Note: the PDK is modified. The flow below ran on IHP SG13G2 with a modified .lib file, in which the cells' delays, pin capacitances and power were randomly rescaled. The results are therefore not those of the original IHP SG13G2. The other PDK files (.lef, .gds, wire RC) are unchanged.

### config.mk
export PLATFORM = ihp-sg13g2
export DESIGN_NAME = pipe_hazard_ctrl
export DESIGN_NICKNAME = d
export VERILOG_FILES = /design/src/rtl/pipe_hazard_ctrl.sv
export SDC_FILE = /design/constraint.sdc
export NUM_CORES = 1
export LEC_CHECK = 0
export ABC_AREA = 1
export BUFFER_PORTS_ARGS = -buffer_cell sg13g2_buf_2
export CORE_MARGIN = 17
export CORE_UTILIZATION = 32
export DETAILED_ROUTE_END_ITERATION = 16
export LIB_FILES = /design/modified/sg13g2_stdcell_typ_1p20V_25C.lib
export PLACE_DENSITY = 0.63
export SLEW_MARGIN = 30
export SYNTH_ARGS = -nofsm -noshare
export SYNTH_HDL_FRONTEND = slang
export SYNTH_SLANG_ARGS = --single-unit
### constraint.sdc
create_clock -name clk -period 3.3 [get_ports clk]
set_input_delay 0.66 -clock clk [delete_from_list [all_inputs] [get_ports clk]]
set_output_delay 0.66 -clock clk [all_outputs]
set_load 0.01 [all_outputs]
### src/rtl/pipe_hazard_ctrl.sv
// ---------------------------------------------------------------------------
// pipe_hazard_ctrl
//   Central hazard/stall controller for a 5-stage RV32 pipeline.
//   - EX operand forwarding selects (MEM beats WB, x0 never forwarded)
//   - load-use stall (FWD_EN=1) or full RAW stall (FWD_EN=0)
//   - taken-branch flush of IF-ID and ID-EX
//   - whole-pipe freeze while a data-memory access waits, with timeout
//   - saturating cycle / stall / flush counters and a sticky timeout flag
//
// Ports
//   clk, rst                        clock (rising edge), async reset (active-low)
//   id_rs1/id_rs2, id_use_rs1/2     ID source registers and their use flags
//   ex_rs1/ex_rs2, ex_rd            EX sources and destination
//   ex_reg_write, ex_mem_re         EX writes RF / EX is a load
//   mem_rd, mem_reg_write           MEM destination / writes RF
//   wb_rd, wb_reg_write             WB destination / writes RF
//   br_taken_ex                     branch or jump in EX resolved taken
//   dmem_req, dmem_ready            data-memory handshake of the MEM instruction
//   fwd_a_sel/fwd_b_sel             00 RF, 01 EX/MEM alu_out, 10 WB data
//   pc_en, ifid_en, idex_en, exmem_en   pipeline register advance enables
//   ifid_flush, idex_flush          NOP / bubble insert
//   memwb_bubble                    bubble into MEM-WB
//   dmem_err                        sticky: a memory access timed out
//   cyc_cnt, stall_cnt, flush_cnt   saturating performance counters
// ---------------------------------------------------------------------------
module pipe_hazard_ctrl #(
    parameter int RF_SIZE     = 5,
    parameter int FWD_EN      = 1,
    parameter int MEM_TIMEOUT = 16,
    parameter int CNT_WIDTH   = 32
) (
    input  logic                 clk,
    input  logic                 rst,
    input  logic [RF_SIZE-1:0]   id_rs1,
    input  logic [RF_SIZE-1:0]   id_rs2,
    input  logic                 id_use_rs1,
    input  logic                 id_use_rs2,
    input  logic [RF_SIZE-1:0]   ex_rs1,
    input  logic [RF_SIZE-1:0]   ex_rs2,
    input  logic [RF_SIZE-1:0]   ex_rd,
    input  logic                 ex_reg_write,
    input  logic                 ex_mem_re,
    input  logic [RF_SIZE-1:0]   mem_rd,
    input  logic                 mem_reg_write,
    input  logic [RF_SIZE-1:0]   wb_rd,
    input  logic                 wb_reg_write,
    input  logic                 br_taken_ex,
    input  logic                 dmem_req,
    input  logic                 dmem_ready,
    output logic [1:0]           fwd_a_sel,
    output logic [1:0]           fwd_b_sel,
    output logic                 pc_en,
    output logic                 ifid_en,
    output logic                 idex_en,
    output logic                 exmem_en,
    output logic                 ifid_flush,
    output logic                 idex_flush,
    output logic                 memwb_bubble,
    output logic                 dmem_err,
    output logic [CNT_WIDTH-1:0] cyc_cnt,
    output logic [CNT_WIDTH-1:0] stall_cnt,
    output logic [CNT_WIDTH-1:0] flush_cnt
);

    localparam int WAIT_W = $clog2(MEM_TIMEOUT + 1);

    typedef enum logic {
        RUN      = 1'b0,
        MEM_WAIT = 1'b1
    } state_e;

    state_e               state_q, state_d;
    logic [WAIT_W-1:0]    wait_cnt_q, wait_cnt_d;
    logic                 dmem_err_q, dmem_err_d;
    logic [CNT_WIDTH-1:0] cyc_cnt_q, cyc_cnt_d;
    logic [CNT_WIDTH-1:0] stall_cnt_q, stall_cnt_d;
    logic [CNT_WIDTH-1:0] flush_cnt_q, flush_cnt_d;

    logic       freeze;
    logic       hazard;
    logic       stall_ev;
    logic       flush_ev;
    logic [1:0] fwd_a_raw, fwd_b_raw;

    // -----------------------------------------------------------------------
    // Forwarding: the younger producer (MEM) wins over WB; x0 is never
    // forwarded because it always reads as zero.
    // -----------------------------------------------------------------------
    function automatic logic [1:0] fwd_sel(input logic [RF_SIZE-1:0] rs);
        if (mem_reg_write && (mem_rd != '0) && (mem_rd == rs))
            return 2'b01;
        if (wb_reg_write && (wb_rd != '0) && (wb_rd == rs))
            return 2'b10;
        return 2'b00;
    endfunction

    // True when a producer with destination rd overwrites a source the ID
    // instruction actually reads.
    function automatic logic id_reads(input logic [RF_SIZE-1:0] rd, input logic wr);
        return wr && (rd != '0) &&
               ((id_use_rs1 && (id_rs1 == rd)) || (id_use_rs2 && (id_rs2 == rd)));
    endfunction

    function automatic logic [CNT_WIDTH-1:0] sat_inc(input logic [CNT_WIDTH-1:0] v,
                                                     input logic               en);
        if (en && (v != '1))
            return v + CNT_WIDTH'(1);
        return v;
    endfunction

    always_comb begin
        // With forwarding, only a load in EX is too late to forward to ID's
        // consumer; without it every in-flight producer must drain first.
        if (FWD_EN != 0) begin
            fwd_a_raw = fwd_sel(ex_rs1);
            fwd_b_raw = fwd_sel(ex_rs2);
            hazard    = id_reads(ex_rd, ex_mem_re);
        end else begin
            fwd_a_raw = 2'b00;
            fwd_b_raw = 2'b00;
            hazard    = id_reads(ex_rd, ex_reg_write) ||
                        id_reads(mem_rd, mem_reg_write) ||
                        id_reads(wb_rd, wb_reg_write);
        end
    end

    // -----------------------------------------------------------------------
    // Memory-wait FSM. The cycle that sees ready (or the timeout) is the
    // release cycle: not frozen, the pipe advances normally.
    // -----------------------------------------------------------------------
    always_comb begin
        // NOTE: every signal gets a default before the case so no path leaves
        // it unassigned, which would otherwise infer a latch.
        state_d    = state_q;
        wait_cnt_d = wait_cnt_q;
        dmem_err_d = dmem_err_q;
        freeze     = 1'b0;
        unique case (state_q)
            RUN: begin
                if (dmem_req && !dmem_ready) begin
                    freeze     = 1'b1;
                    state_d    = MEM_WAIT;
                    wait_cnt_d = WAIT_W'(1);
                end
            end
            MEM_WAIT: begin
                if (dmem_ready) begin
                    state_d    = RUN;
                    wait_cnt_d = '0;
                end else if (wait_cnt_q == WAIT_W'(MEM_TIMEOUT)) begin
                    state_d    = RUN;
                    wait_cnt_d = '0;
                    dmem_err_d = 1'b1;
                end else begin
                    freeze     = 1'b1;
                    wait_cnt_d = wait_cnt_q + WAIT_W'(1);
                end
            end
        endcase
    end

    // -----------------------------------------------------------------------
    // Pipeline controls. Defaults are the freeze/reset pattern; a branch held
    // in EX during a freeze therefore flushes only on the release cycle.
    // -----------------------------------------------------------------------
    always_comb begin
        pc_en        = 1'b0;
        ifid_en      = 1'b0;
        idex_en      = 1'b0;
        exmem_en     = 1'b0;
        ifid_flush   = 1'b0;
        idex_flush   = 1'b0;
        memwb_bubble = 1'b1;
        fwd_a_sel    = 2'b00;
        fwd_b_sel    = 2'b00;
        stall_ev     = 1'b0;
        flush_ev     = 1'b0;
        if (rst) begin
            fwd_a_sel = fwd_a_raw;
            fwd_b_sel = fwd_b_raw;
            if (freeze) begin
                stall_ev = 1'b1;
            end else if (br_taken_ex) begin
                // Squashes both younger instructions; any pending hazard
                // belonged to one of them and is dropped.
                pc_en        = 1'b1;
                ifid_en      = 1'b1;
                idex_en      = 1'b1;
                exmem_en     = 1'b1;
                ifid_flush   = 1'b1;
                idex_flush   = 1'b1;
                memwb_bubble = 1'b0;
                flush_ev     = 1'b1;
            end else if (hazard) begin
                idex_en      = 1'b1;
                idex_flush   = 1'b1;
                exmem_en     = 1'b1;
                memwb_bubble = 1'b0;
                stall_ev     = 1'b1;
            end else begin
                pc_en        = 1'b1;
                ifid_en      = 1'b1;
                idex_en      = 1'b1;
                exmem_en     = 1'b1;
                memwb_bubble = 1'b0;
            end
        end
    end

    always_comb begin
        cyc_cnt_d   = sat_inc(cyc_cnt_q, 1'b1);
        stall_cnt_d = sat_inc(stall_cnt_q, stall_ev);
        flush_cnt_d = sat_inc(flush_cnt_q, flush_ev);
    end

    // NOTE: sequential state uses non-blocking assignments so every flop
    // samples the pre-edge value regardless of statement order.
    always_ff @(posedge clk or negedge rst) begin
        if (!rst) begin
            state_q     <= RUN;
            wait_cnt_q  <= '0;
            dmem_err_q  <= 1'b0;
            cyc_cnt_q   <= '0;
            stall_cnt_q <= '0;
            flush_cnt_q <= '0;
        end else begin
            state_q     <= state_d;
            wait_cnt_q  <= wait_cnt_d;
            dmem_err_q  <= dmem_err_d;
            cyc_cnt_q   <= cyc_cnt_d;
            stall_cnt_q <= stall_cnt_d;
            flush_cnt_q <= flush_cnt_d;
        end
    end

    assign dmem_err  = dmem_err_q;
    assign cyc_cnt   = cyc_cnt_q;
    assign stall_cnt = stall_cnt_q;
    assign flush_cnt = flush_cnt_q;

endmodule

### ihp-sg13g2_excerpts/config.mk
# From ihp-sg13g2/config.mk (excerpt)
# The design's config.mk overrides what is set with ?=.
export DONT_USE_CELLS += \
sg13g2_lgcp_1 \
sg13g2_sighold \
sg13g2_slgcp_1 \
sg13g2_dfrbp_2
export CORE_MARGIN ?= 17.5
export PLACE_DENSITY ?= 0.65
export MIN_ROUTING_LAYER    ?= Metal2
export MAX_ROUTING_LAYER    ?= Metal5
### ihp-sg13g2_excerpts/tech.lef
# From ihp-sg13g2/lef/sg13g2_tech.lef (excerpt)
LAYER Metal1
  TYPE ROUTING ;
  DIRECTION HORIZONTAL ;
  PITCH 0.42 ;
  WIDTH 0.16 ;
END Metal1
LAYER Metal2
  TYPE ROUTING ;
  DIRECTION VERTICAL ;
  PITCH 0.48 ;
  WIDTH 0.20 ;
END Metal2
LAYER Metal3
  TYPE ROUTING ;
  DIRECTION HORIZONTAL ;
  PITCH 0.42 ;
  WIDTH 0.20 ;
END Metal3
LAYER Metal4
  TYPE ROUTING ;
  DIRECTION VERTICAL ;
  PITCH 0.48 ;
  WIDTH 0.20 ;
END Metal4
LAYER Metal5
  TYPE ROUTING ;
  DIRECTION HORIZONTAL ;
  PITCH 0.42 ;
  WIDTH 0.20 ;
END Metal5
# From ihp-sg13g2/lef/sg13g2_stdcell.lef (excerpt)
SITE CoreSite
  CLASS CORE ;
  SIZE 0.48 BY 3.78 ;
END CoreSite
### ihp-sg13g2_excerpts/setRC.tcl
# From ihp-sg13g2/setRC.tcl (excerpt)
# Resistance in kohm and capacitance in pF, per um of wire. Final timing uses extracted values instead.
set_layer_rc -layer Metal2 -resistance 2.53519E-03 -capacitance 1.69121E-04
set_layer_rc -layer Metal3 -resistance 1.54329E-03 -capacitance 1.82832E-04
set_layer_rc -layer Metal4 -resistance 6.31424E-04 -capacitance 1.66454E-04
set_layer_rc -layer Metal5 -resistance 6.84051E-04 -capacitance 8.57431E-05
set_wire_rc -signal -resistance 2.07259E-03 -capacitance 1.73072E-04
set_wire_rc -clock -resistance 2.48603E-03 -capacitance 1.44812E-04
### ihp-sg13g2_excerpts/modified/cells.lib
/* modified .lib (not the original values) */
/* Excerpt of the modified library that the flow read. Cells: for some kinds of gate, the type with
   the most total area after synthesis of run 1. It also covers part of the worst setup path after
   synthesis of run 1. Delay tables are given for some arcs of that path, cut to the rows and
   columns near its slews and loads. Further tables are examples, with their first few index points
   only. Other cells, attributes and tables are omitted. */
/* /design/modified/sg13g2_stdcell_typ_1p20V_25C.lib (modified) */
library (sg13g2_stdcell_typ_1p20V_25C) {
  delay_model : table_lookup;
  capacitive_load_unit (1,pf);
  leakage_power_unit : "1pW";
  time_unit : "1ns";
  voltage_unit : "1V";
  input_threshold_pct_fall : 50;
  input_threshold_pct_rise : 50;
  nom_voltage : 1.2;
  output_threshold_pct_fall : 50;
  output_threshold_pct_rise : 50;
  slew_lower_threshold_pct_fall : 20;
  slew_lower_threshold_pct_rise : 20;
  slew_upper_threshold_pct_fall : 80;
  slew_upper_threshold_pct_rise : 80;
  power_lut_template (POWER_7x7ds1) {
    variable_1 : input_transition_time;
    variable_2 : total_output_net_capacitance;
  }
  lu_table_template (TIMING_DELAY_7x7ds1) {
    variable_1 : input_net_transition;
    variable_2 : total_output_net_capacitance;
  }
  power_lut_template (passive_POWER_7x1ds1) {
    variable_1 : input_transition_time;
  }
  cell (sg13g2_a21oi_1) {
    area : 9.072;
    cell_leakage_power : 105.319;
    pin (Y) {
      direction : "output";
      function : "!((A1*A2)+B1)";
      max_capacitance : 0.3;
      timing () {
        related_pin : "A1";
        timing_sense : negative_unate;
        timing_type : combinational;
        cell_rise (TIMING_DELAY_7x7ds1) {
          index_1 ("0.0186, 0.0966");
          index_2 ("0.001, 0.0234, 0.039");
          values ( \
            "0.0333062, 0.126879, 0.190803", \
            "0.0515799, 0.149925, 0.214149" \
          );
        }
      }
    }
    pin (A1) {
      direction : "input";
      capacitance : 0.00319476;
    }
    pin (A2) {
      direction : "input";
      capacitance : 0.00323246;
    }
    pin (B1) {
      direction : "input";
      capacitance : 0.00305099;
    }
  }
  cell (sg13g2_and3_1) {
    area : 12.7008;
    cell_leakage_power : 95.3303;
    pin (X) {
      direction : "output";
      function : "(A*B*C)";
      max_capacitance : 0.3;
      timing () {
        related_pin : "B";
        timing_sense : positive_unate;
        timing_type : combinational;
        cell_fall (TIMING_DELAY_7x7ds1) {
          index_1 ("0.0186, 0.0966");
          index_2 ("0.001, 0.0234, 0.039");
          values ( \
            "0.0656577, 0.1233, 0.158554", \
            "0.102498, 0.161188, 0.196473" \
          );
        }
      }
    }
    pin (A) {
      direction : "input";
      capacitance : 0.00276393;
    }
    pin (B) {
      direction : "input";
      capacitance : 0.00274071;
    }
    pin (C) {
      direction : "input";
      capacitance : 0.0027495;
    }
  }
  cell (sg13g2_buf_1) {
    area : 7.2576;
    pin (X) {
      direction : "output";
      function : "A";
      max_capacitance : 0.3;
      timing () {
        related_pin : "A";
        timing_sense : positive_unate;
        timing_type : combinational;
        cell_rise (TIMING_DELAY_7x7ds1) {
          index_1 ("0.0186, 0.0966");
          index_2 ("0.001, 0.0234, 0.039");
          values ( \
            "0.0452278, 0.104937, 0.144591", \
            "0.0755066, 0.135797, 0.175516" \
          );
        }
      }
    }
    pin (A) {
      direction : "input";
      capacitance : 0.00203705;
    }
  }
  cell (sg13g2_buf_8) {
    area : 23.5872;
    cell_leakage_power : 734.251;
    pin (X) {
      direction : "output";
      function : "A";
      max_capacitance : 2.4;
    }
    pin (A) {
      direction : "input";
      capacitance : 0.0077092;
    }
  }
  cell (sg13g2_dfrbpq_1) {
    area : 48.9888;
    cell_leakage_power : 449.254;
    pin (Q) {
      direction : "output";
      function : "IQ";
      max_capacitance : 0.3;
      timing () {
        related_pin : "CLK";
        timing_sense : non_unate;
        timing_type : rising_edge;
        cell_rise (TIMING_DELAY_7x7ds1) {
          index_1 ("0.0186, 0.0966, 0.174");
          index_2 ("0.001, 0.0234, 0.039");
          values ( \
            "0.110982, 0.157305, 0.188059", \
            "0.137657, 0.184388, 0.215225", \
            "0.155882, 0.202527, 0.233356" \
          );
        }
      }
    }
    pin (CLK) {
      direction : "input";
      capacitance : 0.00268659;
      internal_power () {
        rise_power (passive_POWER_7x1ds1) {
          index_1 ("0.0186, 0.0966");
          values ( \
            "0.00740136, 0.00714254" \
          );
        }
      }
    }
    pin (D) {
      direction : "input";
      capacitance : 0.00137703;
    }
    pin (RESET_B) {
      direction : "input";
      capacitance : 0.00493406;
    }
    ff (IQ,IQN) {
      clear : "RESET_B'";
      clocked_on : "CLK";
      next_state : "D";
    }
  }
  cell (sg13g2_inv_1) {
    area : 5.4432;
    cell_leakage_power : 66.7834;
    pin (Y) {
      direction : "output";
      function : "!(A)";
      max_capacitance : 0.3;
      timing () {
        related_pin : "A";
        timing_sense : negative_unate;
        timing_type : combinational;
        cell_fall (TIMING_DELAY_7x7ds1) {
          index_1 ("0.0186, 0.0966");
          index_2 ("0.001, 0.0234");
          values ( \
            "0.0190884, 0.0692623", \
            "0.0380968, 0.113136" \
          );
        }
      }
      internal_power () {
        related_pin : "A";
        rise_power (POWER_7x7ds1) {
          index_1 ("0.0186, 0.0966");
          index_2 ("0.001, 0.0234");
          values ( \
            "0.000971757, 0.00124962", \
            "0.000971469, 0.00109494" \
          );
        }
      }
    }
    pin (A) {
      direction : "input";
      capacitance : 0.00220794;
    }
  }
  cell (sg13g2_nand2_1) {
    area : 7.2576;
    cell_leakage_power : 58.4968;
    pin (Y) {
      direction : "output";
      function : "!(A*B)";
      max_capacitance : 0.3;
      timing () {
        related_pin : "A";
        timing_sense : negative_unate;
        timing_type : combinational;
        cell_rise (TIMING_DELAY_7x7ds1) {
          index_1 ("0.0186, 0.0966, 0.174");
          index_2 ("0.001, 0.0234, 0.039");
          values ( \
            "0.0238539, 0.0912033, 0.136601", \
            "0.0458909, 0.135989, 0.183006", \
            "0.0568883, 0.171473, 0.224106" \
          );
        }
      }
    }
    pin (A) {
      direction : "input";
      capacitance : 0.0031168;
    }
    pin (B) {
      direction : "input";
      capacitance : 0.00321637;
    }
  }
  cell (sg13g2_nor2_1) {
    area : 7.2576;
    cell_leakage_power : 63.0219;
    pin (Y) {
      direction : "output";
      function : "!(A+B)";
      max_capacitance : 0.3;
      timing () {
        related_pin : "A";
        timing_sense : negative_unate;
        timing_type : combinational;
        cell_rise (TIMING_DELAY_7x7ds1) {
          index_1 ("0.0186, 0.0966");
          index_2 ("0.001, 0.0234");
          values ( \
            "0.0268467, 0.110667", \
            "0.0419908, 0.130586" \
          );
        }
      }
      timing () {
        related_pin : "B";
        timing_sense : negative_unate;
        timing_type : combinational;
        cell_rise (TIMING_DELAY_7x7ds1) {
          index_1 ("0.0186, 0.0966");
          index_2 ("0.001, 0.0234");
          values ( \
            "0.022684, 0.107446", \
            "0.0373237, 0.13004" \
          );
        }
      }
      internal_power () {
        related_pin : "B";
        rise_power (POWER_7x7ds1) {
          index_1 ("0.0186, 0.0966");
          index_2 ("0.001, 0.0234");
          values ( \
            "0.00105204, 0.00124882", \
            "0.00101276, 0.00112952" \
          );
        }
      }
    }
    pin (A) {
      direction : "input";
      capacitance : 0.00243254;
    }
    pin (B) {
      direction : "input";
      capacitance : 0.00233525;
    }
  }
  cell (sg13g2_or4_1) {
    area : 14.5152;
    cell_leakage_power : 111.698;
    pin (X) {
      direction : "output";
      function : "(A+B+C+D)";
      max_capacitance : 0.3;
      timing () {
        related_pin : "A";
        timing_sense : positive_unate;
        timing_type : combinational;
        cell_rise (TIMING_DELAY_7x7ds1) {
          index_1 ("0.0186, 0.0966");
          index_2 ("0.001, 0.0234, 0.039");
          values ( \
            "0.0560665, 0.113869, 0.150542", \
            "0.0918229, 0.149498, 0.186184" \
          );
        }
      }
    }
    pin (A) {
      direction : "input";
      capacitance : 0.00266549;
    }
    pin (B) {
      direction : "input";
      capacitance : 0.00257206;
    }
    pin (C) {
      direction : "input";
      capacitance : 0.00253832;
    }
    pin (D) {
      direction : "input";
      capacitance : 0.00245376;
    }
  }
  cell (sg13g2_xnor2_1) {
    area : 14.5152;
    cell_leakage_power : 225.93;
    pin (Y) {
      direction : "output";
      function : "!(A^B)";
      max_capacitance : 0.3;
      timing () {
        related_pin : "A";
        timing_sense : non_unate;
        timing_type : combinational;
        cell_rise (TIMING_DELAY_7x7ds1) {
          index_1 ("0.0186, 0.0966, 0.174");
          index_2 ("0.001, 0.0234");
          values ( \
            "0.0549401, 0.188279", \
            "0.0827572, 0.220769", \
            "0.100038, 0.248831" \
          );
        }
      }
    }
    pin (A) {
      direction : "input";
      capacitance : 0.0047223;
    }
    pin (B) {
      direction : "input";
      capacitance : 0.00427418;
    }
  }
}
(results with the modified .lib)
Yosys cells after proc, flatten, opt, wreduce, memory -nomap -nowiden
Cells that the tools add are included.
{"block": "totals", "register_bits": 103, "word_cells": 90}
{"block": "op_classes", "n_addsub": 4, "eq_ne": 11, "muxes": 48, "n_bitwise": 2, "n_reduce_logical": 19}
{"cell": "$add 32x1->32 const B", "count": 3}
{"cell": "$mux 32", "count": 3}
{"cell": "$ne 32x32->1 const B", "count": 3}
{"cell": "$eq 5x5->1", "count": 6}
{"cell": "$mux 1", "count": 30}
{"cell": "$mux 2", "count": 10}
{"cell": "$mux 5", "count": 3}
{"cell": "$reduce_bool 5->1", "count": 3}
{"cell": "$logic_and 1x1->1", "count": 13}
{"cell": "$pmux 5 s2", "count": 1}
{"cell": "$add 5x1->5 const B", "count": 1}
{"cell": "$eq 5x5->1 const B", "count": 1}
{"cell": "$reduce_and 3->1", "count": 1}
{"cell": "$ne 2x2->1 const B", "count": 1}
{"cell": "$not 1->1", "count": 2}
{"cell": "$pmux 1 s2", "count": 1}
{"cell": "$logic_not 1->1", "count": 1}
{"cell": "$logic_or 1x1->1", "count": 1}

Logic depth before layout (Yosys ltp)
Gate-level depths: netlist of run 1.
{"block": "depth", "depth_word": 10, "mapped_depth": 22, "depth_no_buf": 22}

Least setup slack after synthesis of run 1
No wires, ideal clock.
{"block": "synth_timing", "path_type": "in2out", "from": "in dmem_ready", "to": "out pc_en", "arrival_time_ns": 1.164, "slack_ns": 1.476, "cell_stages": 8, "cell_sequence": "inv_1 > and3_1 > nor2_1 > inv_1 > nor2_1 > inv_1 > nor2_1 > buf_1"}
{"block": "synth_between", "elab_chain_len": 6, "elab_cells_between_ends": 7, "classes_between": "5 x mux; 2 x reduce/logical"}
{"item": "from (decl)", "line": "49", "text": "input logic dmem_ready,"}
{"item": "$logic_not 1->1", "line": "140", "text": "if (dmem_req && !dmem_ready) begin"}
{"item": "$logic_and 1x1->1", "line": "140"}
{"item": "$mux 1", "line": "140"}
{"item": "$pmux 1 s2 (*)", "line": "138", "text": "unique case (state_q)"}
{"item": "via freeze", "line": "79", "text": "logic freeze;"}
{"item": "$mux 1 (*) (2 in series)"}
{"item": "to (decl)", "line": "52", "text": "output logic pc_en,"}
The timed path passes the listed nets; every way through them passes the cells marked *.

Worst setup path in the final report of run 1
{"block": "layout_timing", "from": "reg cyc_cnt_q[0] (netlist: cyc_cnt[0])", "to": "reg cyc_cnt_q[22] (netlist: cyc_cnt[22])"}
{"block": "layout_between", "elab_chain_len": 2, "elab_cells_between_ends": 4, "classes_between": "1 x add/sub; 1 x eq/ne; 2 x mux"}
{"item": "from (decl)", "line": "75", "text": "logic [CNT_WIDTH-1:0] cyc_cnt_q, cyc_cnt_d;"}
{"item": "from (signal assigned)", "line": "230", "text": "cyc_cnt_q <= cyc_cnt_d;"}
{"item": "$add 32x1->32 or $ne 32x32->1 (tied branches)", "line": "107, 106"}
{"item": "$mux 32 or $mux 1 (tied branches)", "line": "106", "text": "if (en && (v != '1))"}
Parallel ways exist; a longest one is shown, timed or not. The select of a mux whose other input is x is not followed.
A chain may end at the register's enable or synchronous reset.

Cells and area after synthesis of run 1, for the excerpt's cell types
{"cell_type": "dfrbpq_1", "count": 103, "total_area_um2": 5045.8}
{"cell_type": "nor2_1", "count": 143, "total_area_um2": 1037.8}
{"cell_type": "inv_1", "count": 189, "total_area_um2": 1028.8}
{"cell_type": "xnor2_1", "count": 68, "total_area_um2": 987.0}
{"cell_type": "a21oi_1", "count": 69, "total_area_um2": 626.0}
{"cell_type": "nand2_1", "count": 30, "total_area_um2": 217.7}
{"cell_type": "buf_8", "count": 5, "total_area_um2": 117.9}
{"cell_type": "buf_1", "count": 5, "total_area_um2": 36.3}
{"cell_type": "or4_1", "count": 1, "total_area_um2": 14.5}
{"cell_type": "and3_1", "count": 1, "total_area_um2": 12.7}
{"cell_type": "types not in the excerpt (18)", "count": 212, "total_area_um2": 2396.7}
{"cell_type": "all cells", "count": 826, "total_area_um2": 11521.3}

Worst setup path after synthesis of run 1, arc by arc
No wires, ideal clock.
{"block": "synth_launch", "path_type": "in2out", "input_arrival_ns": 0.6600}
{"cell_type": "inv_1", "arc": "A->Y", "edges": "rise->fall", "in_slew_ns": 0.0000, "fanout": 2, "load_cap_pF": 0.0059, "cell_delay_ns": 0.0243}
{"cell_type": "and3_1", "arc": "B->X", "edges": "fall->fall", "in_slew_ns": 0.0203, "fanout": 1, "load_cap_pF": 0.0025, "cell_delay_ns": 0.0702}
{"cell_type": "nor2_1", "arc": "A->Y", "edges": "fall->rise", "in_slew_ns": 0.0206, "fanout": 2, "load_cap_pF": 0.0055, "cell_delay_ns": 0.0442}
{"cell_type": "inv_1", "arc": "A->Y", "edges": "rise->fall", "in_slew_ns": 0.0414, "fanout": 2, "load_cap_pF": 0.0037, "cell_delay_ns": 0.0315}
{"cell_type": "nor2_1", "arc": "B->Y", "edges": "fall->rise", "in_slew_ns": 0.0214, "fanout": 3, "load_cap_pF": 0.0143, "cell_delay_ns": 0.0738}
{"cell_type": "inv_1", "arc": "A->Y", "edges": "rise->fall", "in_slew_ns": 0.0866, "fanout": 4, "load_cap_pF": 0.0177, "cell_delay_ns": 0.0892}
{"cell_type": "nor2_1", "arc": "A->Y", "edges": "fall->rise", "in_slew_ns": 0.0680, "fanout": 2, "load_cap_pF": 0.0121, "cell_delay_ns": 0.0793}
{"cell_type": "buf_1", "arc": "A->X", "edges": "rise->rise", "in_slew_ns": 0.0764, "fanout": 1, "load_cap_pF": 0.0100, "cell_delay_ns": 0.0918}
{"block": "synth_path_end", "arrival_time_ns": 1.1643, "required_time_ns": 2.6400, "slack_ns": 1.4757}

(results with the modified .lib)
==> results by group, run 1 <==
Worst setup path
  – Largest driver fanout on the critical path: 8
  – Crit path required time: 3470 ps
  – Data arrival time at the worst-slack endpoint: 2390 ps
  – Reg2reg setup slack: 1080 ps
  – Cell with the largest stage delay on the worst path: buf_1
  – CP endpoint kind: register
  – Crit path kind: register to register
  – Kind of start point of the critical path: register
  – Worst stage delay on the critical path: 200 ps
  – Library cell appearing most often on the critical path: nand2_2
  – CP delay by family, top: simple AND/OR/NAND/NOR gates
  – Bufs and invs on worst path: 5
  – Critical-path cell list: nand2_2 -> nor2_2 -> inv_2 -> nor3_2 -> nand2_2 -> nor3_2 -> nand3_1 -> nor3_2 -> nand2_2 -> nor3_2 -> inv_2 -> nor2b_2 -> nand2_2 -> nor4_2 -> nand2_2 -> nor4_2 -> nand2_2 -> nor4_2 -> buf_1 -> buf_1 -> nor2b_1 -> inv_2

Global route
  – Maximum number of pins on one net before global-route repair: 17
  – Initial antenna violation count: 0
  – Combined global-route utilization of all metal layers: 0.0576
  – Global-route wire length before repair: 33800 µm
  – Number of global-route vias before repair: 5386
  – Grt ovf: 0

Clocking
  – Insertion delay to the later sink of the worst-skew pair: 260 ps
  – Total of cells resized after clock tree synthesis: 0
  – Clock buffers created by TritonCTS: 17
  – Sink Count: 103
  – Clk buf depth: 2
  – Post-CTS Setup Bufs: 0
  – Clock tree root driver cell: buf_8
  – CTS Hold Buffers Added: 0
  – Number of H-tree levels: 4
  – TritonCTS clock tree: built
  – Reg clk slew, reported paths: 30 ps

Floorplanning
  – Die Footprint: 50100 µm²
  – Area of the core: 35000 µm²
  – Die boundary width: 224 µm
  – I/O pin count: 154
  – Row count: 49
  – Die outline height: 224 µm
  – Initial cell density of the core: 0.329
  – Tap cells: 0

Finish
  – Most frequent cells in the layout: 189 x inv_1, 161 x buf_2, 143 x nor2_1
  – Share of post-route cells with drive strength above 1: 0.264
  – Growth of design area from synthesis to finish: 19.2%
  – Number of antenna repair diodes: 0
  – Combined flip-flop and latch cell area: 5050 µm²
  – Multi-input gate area: 4960 µm²
  – Final design instance area without fill: 13700 µm²
  – Nets: 1060
  – Count of filler cells inserted in the layout: 2266
  – Most common cell after layout, fill and taps aside: inv_1

Drt
  – Antenna violation net count after detailed routing: 0
  – Count of unresolved DRC violations after routing: 0
  – Avg Vias per Cell: 5.00
  – DRC violation total after the first TritonRoute iteration: 214
  – Final Routed Wirelength: 21000 µm
  – Routed length on Metal4: 265 µm
  – Highest metal layer with signal wires: Metal4
  – Wirelength per Cell: 20.5 µm
  – Wire length the detailed router placed on Metal2: 11600 µm
  – Count of vias placed by the detailed router: 5105
  – WL Metal3: 9120 µm
  – Number of search-and-repair iterations in the first detailed-routing pass: 4

Synthesis
  – Gate count of the mapped netlist: 826
  – Synth Register Bits: 103
  – Syn Std Cell Area: 11500 µm²
  – Share of the yosys chip area belonging to registers: 0.438
  – Post-synthesis area per instance: 13.9 µm²
  – Commonest register cell after synthesis: dfrbpq_1
  – Synth unique cells: 28
  – Synth Warn #: 1
  – Nets in the synthesized netlist: 872

Power and ir drop
  – Sequential share of power: 0.516
  – NetSw: 0.000946 W
  – Leak: 1200 nW
  – Post-layout total power: 0.00294 W
  – Design internal power: 0.00200 W
  – IR drop worst, VDD: 3830 µV
  – Relative contribution of the clock network to total power: 0.261
  – Total power divided by cell area: 214 nW/µm²
  – Logic gate share of total power: 0.223
  – Net Sw Frac: 0.321

STA
  – Transition time at the pin with the least slew margin: 226 ps
  – Max Transition Viols Final: 0
  – Setup repair after global routing missed its margin: false
  – Final hold violations: 0
  – Largest clock skew in the final design: 11.4 ps
  – Ratio of final minimum period to clock period: 0.672
  – Final critical path time including I/O delays and setup: 2220 ps
  – Max-fanout violation count: 1
  – Slew HR: 0.910
  – Total of endpoints with negative setup slack in the final report: 0
  – Aggregate negative setup slack: 0 ps
  – Hold_ws: 190 ps
  – Maximum clock frequency: 0.451 GHz

Job
  – Max capacitance violation total: 0

Min path
  – Class of the tightest hold or removal check: register to register

Placement
  – Final weighted congestion in routability-driven placement: 0.564
  – DP Area: 12900 µm²
  – Half-perimeter wire length of the detailed placement result: 17300 µm
  – Number of buffer cells added on primary ports: 152

Status
  – Violations in the final reports: fanout limit
  – Outcome: finished, violations left
synth_stat cells (all sizes together), types with 2 or more instances:
cell type    n  area, µm²
nand4        2       21.8
dfrbpq     103       5050
nor3        36        370
nand3        3       27.2
inv        222       1270
xnor2       68        987
nor2b       48        523
xor2        27        392
buf         17        240
nand2       44        370
nand3b       2       25.4
nor2       147       1080
nor4        32        468
a22oi        3       32.5
a21oi       69        626
registers in the layout (all words and copies together) (netlist names):
signal	count
cyc_cnt	32
dmem_err	1
flush_cnt	32
stall_cnt	32
state_q	1
wait_cnt_q	5
kinds of logic after synthesis:
family | after synthesis | synth area share
AO/OA/AOI/OAI | 73 | 0.0583
AND/OR/NAND/NOR | 316 | 0.253
flip-flops | 103 | 0.438
buffers and inverters | 239 | 0.131
XOR/XNOR | 95 | 0.120
path summary, 6_finish.rpt:
kind                                  to  cells past startpoint           from
hold / removal             wait_cnt_q[3]                      2  wait_cnt_q[3]
hold reg to reg            wait_cnt_q[3]                      2  wait_cnt_q[3]
setup / recovery             cyc_cnt[22]                     22     cyc_cnt[0]
max in group asynchronous  flush_cnt[21]                      5            rst
min in group asynchronous    cyc_cnt[14]                      1            rst
setup reg to reg             cyc_cnt[22]                     22     cyc_cnt[0]
power by group through the flow:
stage | combinational [W] | sequential [W] | clock (W)
after global routing | 0.000778 | 0.00155 | 0.000847
after global placement | 0.000657 | 0.00153 | 0
after CTS | 0.000676 | 0.00153 | 0.000803
after detailed placement | 0.000671 | 0.00153 | 0
after floorplan | 0.000347 | 0.00155 | 0
final | 0.000656 | 0.00152 | 0.000769
tightest hold or removal path, delay by kind of cell (launching register included):
kind | cells | cell delay, ps
AOI/OAI and AO/OA | 1 | 30
DFF | 1 | 120
and+or+nand+nor | 1 | 20
per-layer routing:
metal / vias to the layer above / global-route usage
Metal5: - / 0
Metal4: 0 / 0
Metal3: 36 / 0.0923
Metal2: 2127 / 0.144
Metal1: 2942 / -
through the flow:
step | instances | util | worst slack (ps)
final | 1021 | 0.392 | 1080
after global routing | 1021 | 0.392 | 808
after CTS | 1021 | 0.392 | 1050
after detailed placement | 995 | 0.368 | 1040
after global placement | 995 | 0.368 | 1040
after floorplan | 826 | - | 1480
layout make-up:
| cell class | count | share of cell area |
|---|---|---|
| flip-flops and latches | 103 | 0.367 |
| multi-input cells | 484 | 0.361 |
| clock buffers | 26 | 0.0605 |
| inverters | 222 | 0.0926 |
| repair buffers | 186 | 0.118 |
(Power assumes the default switching activity.)
==> inputs of run 2 (changes only) <==
--- a/config.mk
+++ b/config.mk
@@ -5,13 +5,13 @@
 export SDC_FILE = /design/constraint.sdc
 export NUM_CORES = 1
 export LEC_CHECK = 0
-export ABC_AREA = 1
+export ABC_AREA = 0
 export BUFFER_PORTS_ARGS = -buffer_cell sg13g2_buf_2
 export CORE_MARGIN = 17
 export CORE_UTILIZATION = 32
 export DETAILED_ROUTE_END_ITERATION = 16
 export LIB_FILES = /design/modified/sg13g2_stdcell_typ_1p20V_25C.lib
-export PLACE_DENSITY = 0.63
+export PLACE_DENSITY = 0.64
 export SLEW_MARGIN = 30
 export SYNTH_ARGS = -nofsm -noshare
 export SYNTH_HDL_FRONTEND = slang
==> constraint.sdc (replaced) <==
create_clock -name clk -period 2.2 [get_ports clk]
set_input_delay 0.44 -clock clk [delete_from_list [all_inputs] [get_ports clk]]
set_output_delay 0.44 -clock clk [all_outputs]
set_load 0.01 [all_outputs]
(results with the modified .lib)
==> run 2 against run 1 <==
Final area decreased by 13%. Flip-flop and latch count did not move. Critical path depth fell by 17. Largest cell class unchanged. Clock power rose by 48%. The run still ends with fanout limit unresolved.
==> results by group, run 2 <==
STA
  – Setup repair after global routing missed its margin: false (unchanged)
  – Max Transition Viols Final: 0 (unchanged)
  – Maximum clock frequency: 0.642 GHz
  – Worst Slack Setup Final: 642 ps (was 1080 ps)
  – Aggregate negative setup slack: 0 ps (unchanged)
  – Largest clock skew in the final design: 24.4 ps (was 11.4 ps)
  – Final hold violations: 0 (unchanged)
  – Final critical path time including I/O delays and setup: 1560 ps
  – Transition time at the pin with the least slew margin: 310 ps (was 226 ps)
  – Hold_ws: 195 ps (was 190 ps)
  – Ratio of final minimum period to clock period: 0.708
  – Max-fanout violation count: 1 (unchanged)
  – Slew HR: 0.876 (was 0.910)
  – Total of endpoints with negative setup slack in the final report: 0 (unchanged)

Finish
  – Growth of design area from synthesis to finish: 22.1% (was 19.2%)
  – Number of antenna repair diodes: 0 (unchanged)
  – Most common cell after layout, fill and taps aside: buf_2 (was inv_1)
  – Most frequent cells in the layout: 161 x buf_2, 103 x dfrbpq_1, 74 x xnor2_1 (was 189 x inv_1, 161 x buf_2, 143 x nor2_1)
  – Share of post-route cells with drive strength above 1: 0.267 (was 0.264)
  – Nets: 746 (was 1060)
  – Final design instance area without fill: 12000 µm² (was 13700 µm²)

Worst setup path
  – Cell with the largest stage delay on the worst path: o21ai_1 (was buf_1)
  – Data arrival time at the worst-slack endpoint: 1120 ps (was 2390 ps)
  – Worst stage delay on the critical path: 200 ps (about the same)
  – Largest driver fanout on the critical path: 7 (was 8)
  – Bufs and invs on worst path: 3 (was 5)
  – Library cell appearing most often on the critical path: buf_2 (was nand2_2)
  – CP endpoint kind: primary output (was register)
  – CP delay by family, top: buffers and inverters (was simple AND/OR/NAND/NOR gates)
  – Reg2reg setup slack: 680 ps (was 1080 ps)
  – Crit path kind: primary input to primary output (was register to register)
  – Kind of start point of the critical path: primary input (was register)
  – Crit path required time: 1760 ps (was 3470 ps)
  – Critical-path cell list: buf_2 -> buf_1 -> o21ai_1 -> a21oi_1 -> buf_2 (was nand2_2 -> nor2_2 -> inv_2 -> nor3_2 -> nand2_2 -> nor3_2 -> nand3_1 -> nor3_2 -> nand2_2 -> nor3_2 -> inv_2 -> nor2b_2 -> nand2_2 -> nor4_2 -> nand2_2 -> nor4_2 -> nand2_2 -> nor4_2 -> buf_1 -> buf_1 -> nor2b_1 -> inv_2)

Drt
  – Final Routed Wirelength: 18900 µm (was 21000 µm)
  – Number of search-and-repair iterations in the first detailed-routing pass: 4 (unchanged)
  – Count of vias placed by the detailed router: 4100 (was 5105)
  – DRC violation total after the first TritonRoute iteration: 132 (was 214)
  – Wirelength per Cell: 26.7 µm (was 20.5 µm)
  – Avg Vias per Cell: 5.80 (was 5.00)
  – Count of unresolved DRC violations after routing: 0 (unchanged)
  – Antenna violation net count after detailed routing: 0 (unchanged)

Synthesis
  – Cells taking the most area after synthesis: dfrbpq_1 52%, xnor2_1 11%, xor2_1 5.5% (was dfrbpq_1 44%, nor2_1 9.0%, inv_1 8.9%)
  – Commonest register cell after synthesis: dfrbpq_1 (unchanged)
  – Most instantiated library cell after synthesis: dfrbpq_1 (was inv_1)
  – Post-synthesis area per instance: 18.6 µm² (was 13.9 µm²)
  – Nets in the synthesized netlist: 573 (was 872)
  – Yosys top cell by area: dfrbpq_1 (unchanged)
  – Share of the yosys chip area belonging to registers: 0.515 (was 0.438)
  – Top post-synthesis cells by count: 103 x dfrbpq_1, 74 x xnor2_1, 43 x nand3_1, 37 x nand4_1, 37 x xor2_1 (was 189 x inv_1, 143 x nor2_1, 103 x dfrbpq_1, 69 x a21oi_1, 68 x xnor2_1)
  – Area share of the largest cell type after synthesis: 0.515 (was 0.438)
  – Synth Warn #: 1 (unchanged)
  – Synth unique cells: 34 (was 28)
  – Synth Register Bits: 103 (unchanged)
  – Syn Std Cell Area: 9790 µm² (was 11500 µm²)
  – Gate count of the mapped netlist: 527 (was 826)

Floorplanning
  – Initial cell density of the core: 0.330 (was 0.329)
  – Area of the core: 29600 µm² (was 35000 µm²)
  – Tap cells: 0 (unchanged)
  – Row count: 45 (was 49)
  – I/O pin count: 154 (unchanged)
  – Die Footprint: 43700 µm² (was 50100 µm²)
  – Die boundary width: 209 µm (was 224 µm)
  – Die outline height: 209 µm (was 224 µm)

Clocking
  – Number of H-tree levels: 4 (unchanged)
  – Clock buffers created by TritonCTS: 17 (unchanged)
  – Reg clk slew, reported paths: 30 ps (about the same)
  – CTS Hold Buffers Added: 0 (unchanged)
  – Clk buf depth: 2 (unchanged)
  – Total of cells resized after clock tree synthesis: 0 (unchanged)
  – Post-CTS Setup Bufs: 0 (unchanged)
  – Insertion delay to the later sink of the worst-skew pair: 270 ps (was 260 ps)
  – TritonCTS clock tree: built (unchanged)
  – Sink Count: 103 (unchanged)
  – Clock tree root driver cell: buf_8 (unchanged)

Placement
  – Post-placement worst setup slack: 514 ps (was 1040 ps)
  – Half-perimeter wire length of the detailed placement result: 15100 µm (was 17300 µm)
  – DP Area: 11100 µm² (was 12900 µm²)
  – Final weighted congestion in routability-driven placement: 0.596 (was 0.564)
  – Number of buffer cells added on primary ports: 152 (unchanged)

Min path
  – Class of the tightest hold or removal check: register to register (unchanged)

Global route
  – Global-route wire length before repair: 29400 µm (was 33800 µm)
  – Initial antenna violation count: 0 (unchanged)
  – Combined global-route utilization of all metal layers: 0.0578 (was 0.0576)
  – Grt ovf: 0 (unchanged)
  – Number of global-route vias before repair: 4421 (was 5386)
  – Maximum number of pins on one net before global-route repair: 17 (unchanged)

Job
  – Max capacitance violation total: 0 (unchanged)

Power and ir drop
  – IR drop worst, VDD: 4480 µV (was 3830 µV)
  – Leak: 1020 nW (was 1200 nW)
  – Total power divided by cell area: 269 nW/µm² (was 214 nW/µm²)

Status
  – Outcome: finished, violations left (unchanged)
  – Violations in the final reports: fanout limit (unchanged)
==> run 2: cell count changes in the layout (fill, tap and decap cells not counted), moves of 17 or more <==
cell,before,now
inv_1,189,13
nor2b_2,24,0
nand4_1,2,37
nor2b_1,24,4
and4_1,0,20
nand3_1,3,43
a21oi_1,69,8
and2_1,0,17
inv_2,32,1
nor2_1,143,26
nor3_1,30,8
==> run 2: layout make-up <==
cell class / instances / area [µm²]
Multi-Input combinational cell: 381 / 4390
Sequential cell: 103 / 5050
Fill cell: 1826 / 17700
Clock buffer: 26 / 831
Timing Repair Buffer: 183 / 1600
Inverter: 14 / 78.0
==> run 2: final timing paths <==
path	from	end	cells past startpoint
setup / recovery	rst	ifid_en	5
hold / removal	dmem_err	dmem_err	1
setup reg to reg	stall_cnt[6]	stall_cnt[13]	7
hold reg to reg	dmem_err	dmem_err	1
max in group asynchronous	rst	cyc_cnt[19]	5
min in group asynchronous	rst	state_q	2
==> run 2: cell families after synthesis <==
group,count (synthesis),share of synthesized area
simple gates,234,0.243
xor+xnor,111,0.165
flops,103,0.515
buf+inv,43,0.0359
compound gates,29,0.0287
mux,7,0.0130
==> run 2: through the flow <==
step,total power [W],util,instances
after floorplan,0.00196,-,527
after global placement,0.00209,0.375,681
after detailed placement,0.00209,0.375,681
after CTS,0.00326,0.403,707
after global routing,0.00336,0.403,707
final,0.00322,0.403,707
==> run 2: power breakdown <==
group          switching [W]  internal [W]
clock network       0.000514      0.000627
logic               0.000141     0.0000880
registers          0.0000700       0.00178
total               0.000725       0.00249
==> run 2: layer usage <==
metal | global-route usage | share of wire | vias up | routed length [µm]
Metal1 | - | - | 2270 | -
Metal2 | 0.136 | 0.52 | 1811 | 9850
Metal3 | 0.0992 | 0.47 | 19 | 8980
Metal4 | 0 | 0.0040 | 0 | 76
Metal5 | 0 | 0 | - | 0
==> inputs of run 3 (changes only) <==
--- a/config.mk
+++ b/config.mk
@@ -11,7 +11,7 @@
 export CORE_UTILIZATION = 32
 export DETAILED_ROUTE_END_ITERATION = 16
 export LIB_FILES = /design/modified/sg13g2_stdcell_typ_1p20V_25C.lib
-export PLACE_DENSITY = 0.64
+export PLACE_DENSITY = 0.66
 export SLEW_MARGIN = 30
 export SYNTH_ARGS = -nofsm -noshare
 export SYNTH_HDL_FRONTEND = slang
==> constraint.sdc (replaced) <==
create_clock -name clk -period 1.4 [get_ports clk]
set_input_delay 0.28 -clock clk [delete_from_list [all_inputs] [get_ports clk]]
set_output_delay 0.28 -clock clk [all_outputs]
set_load 0.01 [all_outputs]
(results with the modified .lib)
==> run 3 against run 2 <==
The run still ends with fanout limit unresolved. Highest routed layer unchanged. Critical endpoint is now flush_cnt[30]. Critical path depth grew 1. Register-to-register slack got worse by 600 ps. Non-clock buffer count rose by 19. Critical path type is now register to register. Die area stayed put. Sequential share of layout area decreased by 0.66 points. Routed wire length up 3.1%. Combinational power up 79%. First-iteration DRC count down 2.3%.
==> results by group, run 3 (synthesis gave the netlist of run 2 again) <==
Drt
  – Count of vias placed by the detailed router: 4191 (was 4100)
  – Final Routed Wirelength: 19500 µm (was 18900 µm)
  – Wire length the detailed router placed on Metal2: 10300 µm (was 9850 µm)
  – Antenna violation net count after detailed routing: 0 (unchanged)
  – WL Metal3: 9050 µm (was 8980 µm)
  – Routed length on Metal4: 118 µm (was 76 µm)
  – DRC violation total after the first TritonRoute iteration: 129 (was 132)
  – Wirelength per Cell: 26.8 µm (was 26.7 µm)
  – Count of unresolved DRC violations after routing: 0 (unchanged)
  – Number of search-and-repair iterations in the first detailed-routing pass: 4 (unchanged)
  – Avg Vias per Cell: 5.77 (was 5.80)

Power and ir drop
  – Sequential share of power: 0.564 (was 0.574)
  – Relative contribution of the clock network to total power: 0.355 (about the same)
  – Design internal power: 0.00393 W (was 0.00249 W)
  – Logic gate share of total power: 0.081 (was 0.071)
  – NetSw: 0.00118 W (was 0.000725 W)
  – IR drop worst, VDD: 7730 µV (was 4480 µV)
  – Total power divided by cell area: 420 nW/µm² (was 269 nW/µm²)
  – Net Sw Frac: 0.231 (was 0.225)
  – Leak: 1010 nW (was 1020 nW)

Finish
  – Growth of design area from synthesis to finish: 24.0% (was 22.1%)
  – Share of post-route cells with drive strength above 1: 0.278 (was 0.267)
  – Nets: 765 (was 746)
  – Number of antenna repair diodes: 0 (unchanged)
  – Post-layout util: 0.410 (was 0.403)
  – Most common cell after layout, fill and taps aside: buf_2 (unchanged)
  – Most frequent cells in the layout: 170 x buf_2, 103 x dfrbpq_1, 74 x xnor2_1 (was 161 x buf_2, 103 x dfrbpq_1, 74 x xnor2_1)

Global route
  – Initial antenna violation count: 0 (unchanged)
  – Combined global-route utilization of all metal layers: 0.0608 (was 0.0578)
  – Number of global-route vias before repair: 4529 (was 4421)
  – Maximum number of pins on one net before global-route repair: 17 (unchanged)
  – Global-route wire length before repair: 30900 µm (was 29400 µm)
  – Grt ovf: 0 (unchanged)

Placement
  – Final weighted congestion in routability-driven placement: 0.614 (was 0.596)
  – Number of buffer cells added on primary ports: 152 (unchanged)
  – Half-perimeter wire length of the detailed placement result: 15600 µm (was 15100 µm)

Clocking
  – CTS Hold Buffers Added: 0 (unchanged)
  – Reg clk slew, reported paths: 30 ps (about the same)
  – Sink Count: 103 (unchanged)
  – TritonCTS clock tree: built (unchanged)
  – Insertion delay to the later sink of the worst-skew pair: 260 ps (was 270 ps)
  – Number of H-tree levels: 4 (unchanged)
  – Clock tree root driver cell: buf_8 (unchanged)
  – Clock buffers created by TritonCTS: 17 (unchanged)
  – Clk buf depth: 2 (unchanged)

Worst setup path
  – Library cell appearing most often on the critical path: and4_2 (was buf_2)
  – Crit path required time: 1570 ps (was 1760 ps)
  – CP endpoint kind: register (was primary output)
  – Cell with the largest stage delay on the worst path: and4_2 (was o21ai_1)
  – Data arrival time at the worst-slack endpoint: 1490 ps (was 1120 ps)
  – Critical-path cell list: and4_2 -> and4_2 -> and4_2 -> nand4_1 -> nor3_2 -> mux2_1 (was buf_2 -> buf_1 -> o21ai_1 -> a21oi_1 -> buf_2)
  – Worst stage delay on the critical path: 220 ps (was 200 ps)
  – Largest driver fanout on the critical path: 4 (was 7)
  – Crit path kind: register to register (was primary input to primary output)
  – Kind of start point of the critical path: register (was primary input)

Floorplanning
  – I/O pin count: 154 (unchanged)
  – Area of the core: 29600 µm² (unchanged)
  – Row count: 45 (unchanged)
  – Tap cells: 0 (unchanged)
  – Die Footprint: 43700 µm² (unchanged)
  – Die outline height: 209 µm (unchanged)
  – Initial cell density of the core: 0.330 (unchanged)
  – Die boundary width: 209 µm (unchanged)

STA
  – Hold_ws: 151 ps (was 195 ps)
  – Aggregate negative setup slack: 0 ps (unchanged)
  – Max-fanout violation count: 1 (unchanged)
  – Largest clock skew in the final design: 8.23 ps (was 24.4 ps)
  – Transition time at the pin with the least slew margin: 194 ps (was 310 ps)
  – Max Transition Viols Final: 0 (unchanged)
  – Final hold violations: 0 (unchanged)
  – Final critical path time including I/O delays and setup: 1320 ps
  – Ratio of final minimum period to clock period: 0.940
  – Maximum clock frequency: 0.760 GHz
  – Slew HR: 0.923 (was 0.876)
  – Total of endpoints with negative setup slack in the final report: 0 (unchanged)
  – Setup repair after global routing missed its margin: false (unchanged)

Status
  – Outcome: finished, violations left (unchanged)
  – Violations in the final reports: fanout limit (unchanged)

Min path
  – Class of the tightest hold or removal check: primary input to register (was register to register)

Job
  – Max capacitance violation total: 0 (unchanged)
-- run 3: changes by cell type in the layout (fill, tap and decap cells not counted), sizes merged --
cell  before  now
buf      209  228
-- run 3: final cells by class --
| class | count | area (µm²) |
|---|---|---|
| flip-flops and latches | 103 | 5050 |
| inverters | 14 | 78.0 |
| multi-input cells | 381 | 4400 |
| clock buffers | 26 | 831 |
| fillers | 1818 | 17500 |
| repair buffers | 202 | 1790 |
-- run 3: what timing repair did --
action	CTS	global route
pin swaps	1	3
endpoints found under the setup margin	2	6
resized for setup	0	3
setup buffers	1	0
-- run 3: final timing paths --
kind	from	end	slack [ps]	cells after the start
max in group asynchronous	rst	cyc_cnt[0]	470	5
worst max-delay path	flush_cnt[17]	flush_cnt[30]	80	6
worst min-delay path	dmem_ready	state_q	150	2
worst min register to register	dmem_err	dmem_err	200	1
min in group asynchronous	rst	flush_cnt[26]	340	2
worst max register to register	flush_cnt[17]	flush_cnt[30]	80	6
-- run 3: power groups by stage --
stage	sequential, W	combinational (W)	clock [W]
CTS	0.00288	0.000420	0.00188
global route	0.00289	0.000463	0.00199
floorplan	0.00293	0.000147	0
detailed placement	0.00290	0.000417	0
global placement	0.00290	0.000412	0
finish	0.00288	0.000411	0.00181
-- run 3: critical path, delay by kind of cell (launching register included) --
kind	cells	cell delay, ps
DFF	1	150
muxes	1	180
and+or+nand+nor	5	910
-- run 3: stage by stage --
step / instances / setup slack, ps / cell area, µm² / total power, W
global route: 726 / 4.14 / 12100 / 0.00535
CTS: 726 / 49.7 / 12100 / 0.00518
finish: 726 / 84.0 / 12100 / 0.00511
detailed placement: 699 / 38.6 / 11300 / 0.00332
global placement: 699 / 63.4 / 11300 / 0.00331
floorplan: 527 / 80.9 / 9790 / 0.00308
-- run 3: layer usage --
layer	share of wire	GRT usage
Metal5	0	0
Metal2	0.53	0.148
Metal3	0.46	0.100
Metal4	0.0061	0
